### src/rtl/div_32bit_seq_pkg.sv
// Shared constants for the sequential MiniMIPS divider: datapath width, FSM encoding,
// and the quotient value reported for a zero divisor.
package div_pkg;

  localparam int WIDTH = 32;
  localparam int CNT_W = 5;

  localparam logic [1:0] IDLE = 2'd0;
  localparam logic [1:0] RUN  = 2'd1;
  localparam logic [1:0] FIX  = 2'd2;
  localparam logic [1:0] DONE = 2'd3;

  localparam logic [WIDTH-1:0] DZ_QUO = '1;

endpackage

### src/rtl/div_32bit_seq_neg.sv
// Two's-complement negate (invert, then +1 ripple increment); purely combinational.
// Zero latency, no flow control.
module neg_32bit #(
  parameter int WIDTH = div_pkg::WIDTH
) (
  input  logic [WIDTH-1:0] a,
  output logic [WIDTH-1:0] y
);

  logic carry;

  always_comb begin
    carry = 1'b1;
    y     = '0;
    for (int i = 0; i < WIDTH; i++) begin
      y[i]  = ~a[i] ^ carry;
      carry = carry & ~a[i];
    end
  end

endmodule

### src/rtl/div_32bit_seq.sv
// Radix-2 restoring divider for DIV/DIVU: quotient to LO, remainder to HI.
// Fixed 34-cycle start-to-done latency; start is ignored while busy, accepted again in the done cycle.
module div_32bit_seq #(
  parameter int WIDTH = div_pkg::WIDTH,
  parameter int CNT_W = div_pkg::CNT_W
) (
  input  logic             clk,
  input  logic             rst_n,
  input  logic             start,
  input  logic             is_signed,
  input  logic [WIDTH-1:0] dividend,
  input  logic [WIDTH-1:0] divisor,
  output logic             busy,
  output logic             done,
  output logic [WIDTH-1:0] quotient,
  output logic [WIDTH-1:0] remainder,
  output logic             div_by_zero
);

  import div_pkg::*;

  logic [1:0]       state_q;
  logic [CNT_W-1:0] cnt_q;
  logic             sgn_q;
  logic             neg_n_q;
  logic             neg_d_q;
  logic [WIDTH-1:0] dvd_q;
  logic [WIDTH-1:0] dsr_q;
  logic [WIDTH-1:0] p_q;
  logic [WIDTH-1:0] q_q;

  logic             accept;
  logic             n_neg;
  logic             d_neg;
  logic [WIDTH-1:0] neg_a_in, neg_a_out;
  logic [WIDTH-1:0] neg_b_in, neg_b_out;
  logic [WIDTH:0]   rem_sh;
  logic [WIDTH:0]   trial;

  assign accept = start && (state_q == IDLE || state_q == DONE);
  assign n_neg  = is_signed & dividend[WIDTH-1];
  assign d_neg  = is_signed & divisor[WIDTH-1];

  // Both negators are shared: operand magnitudes on entry, result fix-up in FIX.
  assign neg_a_in = (state_q == FIX) ? q_q : dividend;
  assign neg_b_in = (state_q == FIX) ? p_q : divisor;

  neg_32bit #(.WIDTH(WIDTH)) u_neg_a (.a(neg_a_in), .y(neg_a_out));
  neg_32bit #(.WIDTH(WIDTH)) u_neg_b (.a(neg_b_in), .y(neg_b_out));

  // P is stored WIDTH wide; the shifted value is WIDTH+1 wide for the trial subtract.
  assign rem_sh = {p_q, q_q[WIDTH-1]};
  assign trial  = rem_sh - {1'b0, dsr_q};

  always_ff @(posedge clk or negedge rst_n) begin
    if (!rst_n) begin
      state_q     <= IDLE;
      cnt_q       <= '0;
      sgn_q       <= 1'b0;
      neg_n_q     <= 1'b0;
      neg_d_q     <= 1'b0;
      dvd_q       <= '0;
      dsr_q       <= '0;
      p_q         <= '0;
      q_q         <= '0;
      quotient    <= '0;
      remainder   <= '0;
      div_by_zero <= 1'b0;
    end else begin
      case (state_q)
        IDLE, DONE: begin
          if (accept) begin
            sgn_q   <= is_signed;
            neg_n_q <= n_neg;
            neg_d_q <= d_neg;
            dvd_q   <= dividend;
            dsr_q   <= d_neg ? neg_b_out : divisor;
            q_q     <= n_neg ? neg_a_out : dividend;
            p_q     <= '0;
            cnt_q   <= '0;
            state_q <= RUN;
          end else begin
            state_q <= IDLE;
          end
        end
        RUN: begin
          if (!trial[WIDTH]) begin
            p_q <= trial[WIDTH-1:0];
            q_q <= {q_q[WIDTH-2:0], 1'b1};
          end else begin
            p_q <= rem_sh[WIDTH-1:0];
            q_q <= {q_q[WIDTH-2:0], 1'b0};
          end
          cnt_q <= cnt_q + CNT_W'(1);
          if (cnt_q == CNT_W'(WIDTH - 1)) state_q <= FIX;
        end
        FIX: begin
          if (dsr_q == '0) begin
            quotient    <= DZ_QUO;
            remainder   <= dvd_q;
            div_by_zero <= 1'b1;
          end else begin
            quotient    <= (sgn_q && (neg_n_q ^ neg_d_q)) ? neg_a_out : q_q;
            remainder   <= (sgn_q && neg_n_q) ? neg_b_out : p_q;
            div_by_zero <= 1'b0;
          end
          state_q <= DONE;
        end
        default: state_q <= IDLE;
      endcase
    end
  end

  assign busy = (state_q == RUN) || (state_q == FIX);
  assign done = (state_q == DONE);

endmodule

### config.mk
export PLATFORM = asap7
export DESIGN_NAME = div_32bit_seq
export DESIGN_NICKNAME = d
export VERILOG_FILES = /design/src/rtl/div_32bit_seq_pkg.sv /design/src/rtl/div_32bit_seq_neg.sv /design/src/rtl/div_32bit_seq.sv
export SDC_FILE = /design/constraint.sdc
export NUM_CORES = 1
export LEC_CHECK = 0
export BUFFER_PORTS_ARGS = -buffer_cell BUFx2_ASAP7_75t_R
export CORE_MARGIN = 0.5
export CORE_UTILIZATION = 44
export CORNER = BC
export DETAILED_ROUTE_END_ITERATION = 8
export GPL_TIMING_DRIVEN = 0
export PLACE_DENSITY_LB_ADDON = 0.25
export SETUP_SLACK_MARGIN = 5.0
export SLEW_MARGIN = 20
export SYNTH_ARGS = -nofsm -noshare
export SYNTH_HDL_FRONTEND = slang
export SYNTH_SLANG_ARGS = --single-unit
### constraint.sdc
# times in ps, capacitances in fF
create_clock -name clk -period 1120 [get_ports clk]
set_input_delay 56 -clock clk [delete_from_list [all_inputs] [get_ports clk]]
set_output_delay 56 -clock clk [all_outputs]
set_load 2 [all_outputs]
### After elaboration in Yosys (flattened, before gate mapping)

Index checks and enable logic that the tools add are counted.

* bits in registers: 203
* input port bits: 68
* output and inout port bits: 67

* add/subtract/negate cells: 2
* eq/ne operators: 6
* mux-type cells: 20
* bitwise logic cells: 189
* reductions and logical operators: 11

Operators by type and width (count)
* $mux W32: 11
* $pmux W32 S2: 2
* $not A1 Y1: 64
* $xor A1 B1 Y1: 63
* $and A1 B1 Y1: 62
* $sub A33 B32 Y33: 1
* $logic_not A32 Y1: 1
* $pmux W5 S2: 1
* $pmux W2 S3: 1
* $add A5 B1 Y5 const B: 1
* $eq A5 B5 Y1 const B: 1
* $mux W5: 1
* $eq A2 B2 Y1 const B: 2
* $ne A2 B2 Y1 const B: 2
* $reduce_and A2 Y1: 2
* $logic_and A1 B1 Y1: 3
* $mux W1: 3
* $eq A2 B1 Y1 const B: 1
* $logic_not A2 Y1: 1
* $logic_or A1 B1 Y1: 2
* $mux W2: 1
* $reduce_bool A2 Y1: 1
* $reduce_or A2 Y1: 1

### Depth between registers and ports, before layout

Gate-level depths: netlist (run 1).

* word-level depth: 37
* gate-level depth with buffers: 16
* mapped depth without buffers: 16

### Cells and area by module

Synthesis (run 1) repeated with hierarchy kept, for this count alone.

* cells, all modules: 1730
* area, all modules: 229.329 um^2

Modules (own cells, without submodules)
* div_32bit_seq: instances 1, cells an instance 1586, area an instance 212.183 um^2, seq. area each 76.953 um^2
* neg_32bit: instances 2, cells an instance 72, area an instance 8.573 um^2, seq. area each 0.000 um^2

### Least setup slack after synthesis (run 1)

OpenSTA, ideal clock, no wires.

* kind: reg-to-reg
* start: register q_q[31]
* end: register p_q[15]
* setup time: 14.9 ps
* data arrival time: 357.8 ps
* setup slack: 747.2 ps
* stages on the path, launching flop included: 17
* path buffers: 2
* clock period less this slack: 372.8 ps
* cells stage by stage: DFFASRHQNx1 > BUFx2 > NAND2x1 > FAx1 > INVx1 > MAJx2 > AO21x1 > AND3x2 > OA211x2 > AO211x2 > AND2x2 > AO211x2 > AND5x2 > NOR3x2 > BUFx3 > OAI21x1 > AO32x1

* longest elaborated chain between the ends: 3

RTL lines
* from (decl): line div_32bit_seq.sv:30 `logic [WIDTH-1:0] q_q;`
* from (signal assigned): line div_32bit_seq.sv:78 `q_q <= n_neg ? neg_a_out : dividend;`
* from (signal assigned): line div_32bit_seq.sv:89 `q_q <= {q_q[WIDTH-2:0], 1'b1};`
* from (signal assigned): line div_32bit_seq.sv:92 `q_q <= {q_q[WIDTH-2:0], 1'b0};`
* $sub A33 B32 Y33: line div_32bit_seq.sv:53 `assign trial = rem_sh - {1'b0, dsr_q};`
* $mux W32: line div_32bit_seq.sv:87 `if (!trial[WIDTH]) begin`
* $pmux W32 S2: line div_32bit_seq.sv:70 `case (state_q)`
* to (signal assigned): line div_32bit_seq.sv:88 `p_q <= trial[WIDTH-1:0];`
* to (signal assigned): line div_32bit_seq.sv:91 `p_q <= rem_sh[WIDTH-1:0];`
* to (decl): line div_32bit_seq.sv:29 `logic [WIDTH-1:0] p_q;`

No other way between the ends.
A chain may end at the register's enable or synchronous reset.

### Final worst setup path (run 1)

* start: register state_q[1]
* end: output busy

* longest elaborated chain between the ends: 2
* elaborated cells on any way between the ends: 3

RTL lines
* from (decl): line div_32bit_seq.sv:22 `logic [1:0] state_q;`
* from (signal assigned): line div_32bit_seq.sv:57 `state_q <= IDLE;`
* from (signal assigned): line div_32bit_seq.sv:81 `state_q <= RUN;`
* from (signal assigned): line div_32bit_seq.sv:83 `state_q <= IDLE;`
* $eq A2 B1 Y1 or $eq A2 B2 Y1 (tied branches): line div_32bit_seq.sv:114 `assign busy = (state_q == RUN) || (state_q == FIX);`
* $logic_or A1 B1 Y1 (*): line div_32bit_seq.sv:114
* to (decl): line div_32bit_seq.sv:13 `output logic busy,`

Every way passes the cells marked *; elsewhere a longest branch is shown, timed or not.

==> results of run 1 <==
worst reg2reg max path, delay by kind of cell, from the launching register on:
family,cells,stage delay [ps]
compound gates,6,135
fa+ha+maj,2,44
buf+inv,3,69
flops,1,39
simple gates,5,122
metrics by stage:
step / power, uW / worst slack, ps
floorplan: 1750 / 747
CTS: 2230 / 585
finish: 2240 / 571
detailed placement: 1990 / 658
global route: 2300 / 564
global placement: 1980 / 659
cell usage after synthesis (all sizes together), types with 31 or more instances:
library cell,instances,area share
AND2,128,0.051
AND3,63,0.025
AO21,177,0.070
AO32,31,0.016
AOI21,54,0.029
AOI22,31,0.020
BUF,129,0.044
DFFASRHQN,203,0.35
INV,180,0.036
NAND2,110,0.044
NOR2,68,0.027
OA21,68,0.031
OA211,66,0.035
OA222,31,0.025
OAI21,46,0.024
OR3,65,0.026
XNOR2,96,0.070
metal layers:
layer,GRT usage,up-vias,share of wire
M1,-,6305,-
M2,0.335,10300,0.37
M3,0.267,1439,0.48
M4,0.0329,139,0.13
M5,0.0229,4,0.024
M6,0,0,0.00032
M7,0,-,0
flip-flops by register name, summed over array words and instances, names as in the netlist:
signal       flops
dsr_q           32
dvd_q           32
p_q             32
q_q             32
quotient        32
remainder       32
cnt_q            5
state_q          2
div_by_zero      1
neg_d_q          1
neg_n_q          1
sgn_q            1
worst max path at each step:
stage | start | endpoint | slack (ps) | cells after the start
after floorplan | q_q[31] | p_q[15] | 747 | 16
after global placement | state_q[1] | busy | 659 | 12
after detailed placement | state_q[1] | busy | 658 | 12
after CTS | state_q[1] | busy | 585 | 12
after global routing | state_q[1] | busy | 564 | 12
final | state_q[1] | busy | 571 | 12
kinds of logic (layout without fill, tap and decap cells):
logic type                 count (synthesis)  count (layout)  share of synthesized area
AOI/OAI and AO/OA                        536             536                      0.274
xor gates and xnor gates                 111             111                     0.0807
adders and majority gates                 19              19                     0.0119
buffers and inverters                    309             470                     0.0803
DFF                                      203             203                      0.348
other                                      1             203                   0.000198
and+or+nand+nor                          497             497                      0.205
area by class of cell:
type / count / area (sq um)
fill: 2731 / 244
multi-input combinational: 1163 / 126
sequential: 203 / 77.0
timing repair buffer: 137 / 10.8
buffer: 129 / 9.78
tie: 203 / 8.88
inverter: 180 / 7.95
clock buffer: 18 / 4.86
tap: 164 / 4.78
clock inverter: 6 / 0.802
report_power, final:
group / switching [uW] / leakage, uW / total (uW) / internal, uW
logic: 722 / 0.108 / 1400 / 681
registers: 133 / 0.0236 / 599 / 466
clock network: 111 / 0.00526 / 235 / 125
==> results_dict.tcl, run 1 <==
set metrics [dict create \
    routedWlPerCell_microns 2.84 \
    wl_m3_mm 3.01 \
    clock_sinks 203 \
    start_util 0.446 \
    grt_pass1_wl_mm 9.26 \
    hold_depth 2 \
    synth_flop_cell "DFFASRHQNx1" \
    nets 2101 \
    globalplace.congestion 0.610 \
    finalHoldViolCount 0 \
    whs_ps 4.29 \
    clk_latency_ps 66 \
    netlist_area_sq_um 221 \
    critPathLaunchType "register" \
    clockRootBuffer "BUFx8" \
    crit_path_max_incr_delay_ps 63 \
    cts_tree "done" \
    cts_hold_buf 1 \
    clkTransAtPathRegs_ps 17 \
    num_rows 82 \
    coreArea_sq_um 495 \
    portBuffers 133 \
    crit_arrival_ps 493 \
    min-delay-start "dividend[12]" \
    clock.fmax_mhz 1820 \
    dr.pass1.iters 4 \
    cp.required_ps 1064 \
    cp_slowest_cell "DFFASRHQNx1" \
    p_leak_uw 0.137 \
    yosysWarnings 1 \
    crit_top_cell "BUFx2" \
    n_antenna_cell 0 \
    dp_hpwl_mm 4.80 \
    post_cts_resized 0 \
    slew_viol_final 0 \
    grt_usage 0.135 \
    fin_cells 2203 \
    layout_common_cells "BUFx2, DFFASRHQNx1, TIEHIx1" \
    ys_seq_area_frac 0.348 \
    final_area_sq_um 251 \
    crit_path_end_kind "output pin" \
    timing.rr.end "p_q[26]" \
    worstHoldEndpoint "dvd_q[12]" \
    m4_length_microns 791 \
    placed_area_sq_um 245 \
    ys_types 47 \
    grt.overflow.total 0 \
    max-cap-violations 0 \
    ir_worst_vdd_mv 2.87 \
    drtIter0Drc 580 \
    max_slew_margin 0.462 \
    grt_max_degree 81 \
    drive_above_1_share 0.365 \
    die_y_microns 23.4 \
    synth_seq_cells 203 \
    async_flop_share 1.00 \
    htree_num_levels 1 \
    tightest_slew_ps 172 \
    p_per_area_nw_per_um2 8920 \
    status "finished, final reports clean" \
    drt_wl_total_mm 6.26 \
    path_delay_family "buffers and inverters" \
    setup_viol 0 \
    period_minus_slack_ps 549 \
    dp_cells 2178 \
    fin_util 0.507 \
    cp.buffers_inverters 10 \
    reg2reg_slack_ps 695 \
    path_cells "INVx3 > NAND2x2 > BUFx4f > BUFx2 > BUFx2 > BUFx2 > BUFx2 > BUFx2 > BUFx2 > BUFx2 > NAND2x1 > BUFx2" \
    die_w_microns 23.4 \
    post-cts-setup-buffer-count 0 \
    viasPerCell 8.25 \
    first_global_vias 16000 \
    via_count 18200 \
    hold_path_class "primary input to register" \
    io_pins 135 \
    r2r_start "q_q[31]" \
    fin_skew_ps 7.60 \
    reg2reg_depth 16 \
    tns_ps 0 \
    cp_max_fo 10 \
    clk_path_buf_depth 3 \
    crit_type "register to output pin" \
    area_delta_synth_final_pct 13.6 \
    syn_area_per_cell_sq_um 0.132 \
    ant_nets 0 \
    wl_m2_mm 2.31 \
    period_share 0.490 \
    rsz0062_at_grt "no" \
    dieArea_sq_um 548 \
    synth_cells 1676 \
    numCtsBuffers 14 \
    drc 0 \
    layout_commonest_cell "BUFx2" \
]
(Power assumes the default switching activity.)
==> run 2: changes to the inputs <==
--- a/config.mk
+++ b/config.mk
@@ -5,6 +5,7 @@
 export SDC_FILE = /design/constraint.sdc
 export NUM_CORES = 1
 export LEC_CHECK = 0
+export ABC_AREA = 1
 export BUFFER_PORTS_ARGS = -buffer_cell BUFx2_ASAP7_75t_R
 export CORE_MARGIN = 0.5
 export CORE_UTILIZATION = 44
==> constraint.sdc (replaced) <==
# times in ps, capacitances in fF
create_clock -name clk -period 570 [get_ports clk]
set_input_delay 28.5 -clock clk [delete_from_list [all_inputs] [get_ports clk]]
set_output_delay 28.5 -clock clk [all_outputs]
set_load 2 [all_outputs]
==> results_dict.tcl, run 2 <==
set metrics [dict create \
    cp.required_ps 615 \
    clock_sinks 203 \
    crit_path_end_kind "register" \
    startpoint "q_q[31]" \
    p_sw_frac 0.436 \
    io_pins 135 \
    setup_viol 0 \
    clk_path_buf_depth 3 \
    share_seq_of_total_power 0.249 \
    clock.fmax_mhz 1860 \
    routedWlPerCell_microns 2.53 \
    critPathLaunchType "register" \
    num_rows 82 \
    first_global_vias 15700 \
    die_y_microns 23.4 \
    timing.rr.end "p_q[21]" \
    synth_xor_xnor_area_share 0.0676 \
    grt_pass1_wl_mm 8.80 \
    finalHoldViolCount 0 \
    synth_top_area_share 0.348 \
    crit_type "register to register" \
    post-cts-setup-buffer-count 0 \
    fin_cells 2328 \
    ys_types 46 \
    drtIter0Drc 368 \
    p_leak_uw 0.133 \
    numCtsBuffers 14 \
    synth_cells 1676 \
    clk_latency_ps 65 \
    portBuffers 134 \
    dp_cells 2178 \
    clkTransAtPathRegs_ps 15 \
    clkPwrFrac 0.104 \
    yosys-top-cells-area "DFFASRHQNx1, AO21x1, NOR2x1" \
    yosysTopAreaCell "DFFASRHQNx1" \
    yosysWarnings 1 \
    slew_viol_final 0 \
    grt_usage 0.127 \
    drive_above_1_share 0.328 \
    power_switching_uw 2030 \
    dp_hpwl_mm 4.47 \
    r2r_start "q_q[31]" \
    yosys.cell_count.top_type "AO21x1" \
    power_frac_comb 0.647 \
    reg2reg_slack_ps 34 \
    viasPerCell 7.40 \
    synth_compound_area_frac 0.287 \
    crit_arrival_ps 582 \
    coreArea_sq_um 495 \
    p_int_uw 2640 \
    syn_area_per_cell_sq_um 0.132 \
    synth_comb_area_leader "compound AO/OA/AOI/OAI gates" \
    grt_max_degree 77 \
    period_minus_slack_ps 536 \
    layout_common_cells "BUFx2, AO21x1, INVx1" \
    power.total_uw 4670 \
    cts_tree "done" \
    max_slew_margin 0.266 \
    grt.overflow.total 0 \
    dieArea_sq_um 548 \
    synthAdderAreaFrac 0.00422 \
    hold_path_class "primary input to async pin" \
    ant_nets 0 \
    fin_skew_ps 6.06 \
    nets 2226 \
    n_antenna_cell 0 \
    async_flop_share 1.00 \
    start_util 0.447 \
    htree_num_levels 1 \
    ys_seq_area_frac 0.348 \
    p_per_area_nw_per_um2 18000 \
    max-cap-violations 0 \
    reg2reg_depth 24 \
    synthTopCellsByCount "AO21x1, INVx1, DFFASRHQNx1, NOR2x1, OA21x2" \
    netlist_area_sq_um 221 \
    synth_flop_cell "DFFASRHQNx1" \
    rsz0062_at_grt "no" \
    drc 0 \
    tightest_slew_ps 235 \
    dr.pass1.iters 4 \
    synth_simple_gate_area_share 0.204 \
    cp_max_fo 10 \
    die_w_microns 23.4 \
    via_count 17200 \
    drt_wl_total_mm 5.88 \
    tns_ps 0 \
    globalplace.congestion 0.587 \
    status "finished, final reports clean" \
    area_delta_synth_final_pct 17.7 \
    layout_commonest_cell "BUFx2" \
    period_share 0.941 \
    ir_worst_vdd_mv 5.57 \
    synth_seq_cells 203 \
    clockRootBuffer "BUFx8" \
    crit_end "p_q[21]" \
]
run 2: cell count changes after synthesis, moves of 49 or more:
cell     change
OA21x2      +53
AND2x2      -70
INVx1       +49
XOR2x2      +50
NOR2x1     +118
AO21x1      +67
OR3x1       -64
XNOR2x2     -68
OA211x2     -66
run 2: how the worst min path moves through the flow:
stage | end | from | slack [ps]
final | dsr_q[9] | rst_n | 3
after global routing | dsr_q[2] | divisor[2] | 0.1
after floorplan | cnt_q[0] | rst_n | 12
after global placement | dvd_q[31] | dvd_q[31] | 38
after detailed placement | dsr_q[8] | rst_n | 29
after CTS | dsr_q[2] | divisor[2] | 0.6
run 2: area by class of cell:
cell class	instances	area, sq um
fillers	2712	235
plain buffers	104	9.32
well taps	164	4.78
repair buffers	262	19.7
clock buffers	24	5.82
flip-flops and latches	203	77.0
inverters	231	10.3
tie cells	203	8.88
multi-input cells	1137	124
run 2: timing repair:
| item | in CTS | in global routing |
|---|---|---|
| hold endpoints to repair | 135 | 0 |
| gates resized for setup | 0 | 0 |
| hold buffers | 126 | 0 |
run 2: critical path, stage by stage (launching register included):
cell,delay (ps)
DFFASRHQNx1,55
INVx1,22
OR2x2,26
FAx1,26
INVx1,13
AO22x1,23
OAI22x1,13
OAI21x1,12
AND2x2,18
OA22x2,20
AO21x1,20
AO21x1,20
AO21x1,20
AO21x1,20
AO21x1,20
AO21x1,24
NAND2x1,10
AND2x2,19
NOR2x1,14
AND2x2,21
OAI21x1,12
NAND2x1,16
BUFx2,31
AO21x1,23
OAI21x1,9
run 2: power by group through the flow:
stage	Combinational [uW]	Sequential, uW	Clock (uW)
after floorplan	2570	1140	0
after global placement	2960	1180	0
after detailed placement	2980	1170	0
after CTS	3010	1160	489
after global routing	3140	1180	505
final	3020	1160	484
run 2: logic make-up after synthesis:
logic type	count (synthesis)
adders and majority gates	6
and+or+nand+nor	444
AOI/OAI and AO/OA	594
other	1
DFF	203
xor gates and xnor gates	93
buffers and inverters	335
run 2: per-stage QoR:
stage / area [sq um] / setup slack, ps / hold WS [ps] / utilization
4_1_cts: 260 / 42.8 / 0.610 / 0.526
3_5_place_dp: 245 / 48.5 / 28.7 / 0.495
5_1_grt: 260 / 18.6 / 0.124 / 0.526
6_report: 260 / 33.6 / 2.54 / 0.526
2_1_floorplan: 230 / 96.8 / 11.6 / -
3_3_place_gp: 244 / 48.3 / 37.5 / 0.494
run 2: per-layer routing:
metal | part of all wire | routed length, microns | GRT usage | up-vias
M1 | - | - | - | 6292
M2 | 0.37 | 2150 | 0.303 | 9685
M3 | 0.50 | 2970 | 0.272 | 1129
M4 | 0.11 | 641 | 0.0245 | 116
M5 | 0.020 | 118 | 0.0174 | 0
M6 | 0 | 0 | 0 | 0
M7 | 0 | 0 | 0 | -
==> run 3: changes to the inputs <==
==> constraint.sdc (replaced) <==
# times in ps, capacitances in fF
create_clock -name clk -period 480 [get_ports clk]
set_input_delay 24 -clock clk [delete_from_list [all_inputs] [get_ports clk]]
set_output_delay 24 -clock clk [all_outputs]
set_load 2 [all_outputs]
==> results_dict.tcl, run 3 (synthesis gave the netlist of run 2 again) <==
set metrics [dict create \
    status "finished, final reports clean" \
    critPathLaunchType "register" \
    io_pins 135 \
    crit_type "register to register" \
    clock.fmax_mhz 2100 \
    drc 0 \
    grt_max_degree 77 \
    fin_util 0.551 \
    rsz0062_at_grt "yes" \
    ir_worst_vdd_mv 7.66 \
    drive_above_1_share 0.370 \
    crit_path_max_incr_delay_ps 47 \
    max_slew_margin 0.231 \
    grt_pass1_wl_mm 9.04 \
    wl_m2_mm 2.22 \
    nets 2338 \
    p_per_area_nw_per_um2 21700 \
    m4_length_microns 664 \
    clkTransAtPathRegs_ps 13 \
    p_leak_uw 0.147 \
    wl_m3_mm 3.08 \
    setup_viol 0 \
    clockRootBuffer "BUFx8" \
    register_area_sq_um 77.0 \
    grt.overflow.total 0 \
    dr.pass1.iters 4 \
    layout_commonest_cell "BUFx2" \
    drt_wl_total_mm 6.11 \
    viasPerCell 7.33 \
    period_share 0.991 \
    crit_path_end_kind "register" \
    multi_input_area_sq_um 126 \
    num-fill-cells 2701 \
    die_y_microns 23.4 \
    grt_usage 0.131 \
    slew_viol_final 0 \
    clk_latency_ps 64 \
    cp_slowest_cell "DFFASRHQNx1" \
    n_antenna_cell 0 \
    max-cap-violations 0 \
    num_rows 82 \
    portBuffers 134 \
    cts_tree "done" \
    start_util 0.447 \
    area_delta_synth_final_pct 23.5 \
    clk_path_buf_depth 3 \
    fin_skew_ps 5.29 \
    hold_depth 4 \
    htree_num_levels 1 \
    globalplace.congestion 0.587 \
    crit_top_cell "AO21x1" \
    via_count 17900 \
    hold_path_class "primary input to register" \
    power.total_uw 5920 \
    clock_sinks 203 \
    cp.required_ps 526 \
    dp_hpwl_mm 4.47 \
    layout_common_cells "BUFx2, AO21x1, INVx1" \
    setup_ws_ps 4.54 \
    tns_ps 0 \
    finalHoldViolCount 0 \
    dieArea_sq_um 548 \
    coreArea_sq_um 495 \
    cp_max_fo 5 \
    drtIter0Drc 394 \
    numCtsBuffers 14 \
    tightest_slew_ps 246 \
    first_global_vias 16100 \
    die_w_microns 23.4 \
    crit_arrival_ps 522 \
    ant_nets 0 \
    reg2reg_depth 25 \
    routedWlPerCell_microns 2.50 \
    dp_slack_ps -41.5 \
    period_minus_slack_ps 475 \
]
## run 3: cell count changes in the layout (fill, tap and decap cells not counted), moves of 3 or more
cell and change:
BUFx2 +15, INVx2 +3, INVx1 -4, NAND2x1 -13, BUFx3 +76, BUFx6f +15
AND2x2 -3, BUFx12f +4, AND2x4 +3, NAND2x2 +14
## run 3: metrics by stage
| step | cell area [sq um] | instances | hold slack [ps] |
|---|---|---|---|
| after floorplan | 230 | 1878 | 7.10 |
| after global placement | 244 | 2176 | 37.5 |
| after detailed placement | 245 | 2178 | 24.2 |
| after CTS | 267 | 2396 | 0.163 |
| after global routing | 273 | 2440 | 0.00394 |
| final | 273 | 2440 | 2.86 |
## run 3: layout make-up
cell class                      count  area share
Tap cell                          164      0.0175
Sequential cell                   203       0.282
Clock buffer                       24      0.0213
Buffer                            104      0.0372
Timing Repair Buffer              373       0.110
Multi-Input combinational cell   1138       0.461
Inverter                          231      0.0379
Tie cell                          203      0.0325
## run 3: per-layer routing
layer	track usage	vias up	share of wire
M6	0	0	0
M7	0	-	0
M3	0.279	1202	0.50
M1	-	6518	-
M2	0.312	10000	0.36
M5	0.0191	0	0.023
M4	0.0239	144	0.11
## run 3: worst paths after layout
check / to / slack, ps / start
min in group asynchronous: dsr_q[9] / 10 / rst_n
max: p_q[26] / 5 / q_q[31]
min reg2reg: dvd_q[31] / 39 / dvd_q[31]
min: dvd_q[22] / 3 / dividend[22]
max reg2reg: p_q[26] / 5 / q_q[31]
max in group asynchronous: quotient[19] / 380 / rst_n
## run 3: where the power goes
group | switching [uW] | internal (uW) | total, uW | leakage [uW]
clock | 243 | 333 | 576 | 0.00564
combinational | 2010 | 1950 | 3960 | 0.118
sequential | 278 | 1100 | 1380 | 0.0235
total | 2530 | 3390 | 5920 | 0.147
## run 3: what timing repair did
item / in CTS / in global routing
hold buffers: 144 / 3
setup endpoints to repair: 46 / 54
gates cloned: 6 / 2
setup buffers: 44 / 39
gates resized for setup: 38 / 35
hold endpoints to repair: 138 / 3
pin swaps: 31 / 67
## run 3: worst max-delay path, delay by kind of cell, from the launching register on
kind / cells / cell delay (ps)
flops: 1 / 47
buf+inv: 4 / 57
simple gates: 8 / 113
compound gates: 12 / 211
fa+ha+maj: 1 / 22
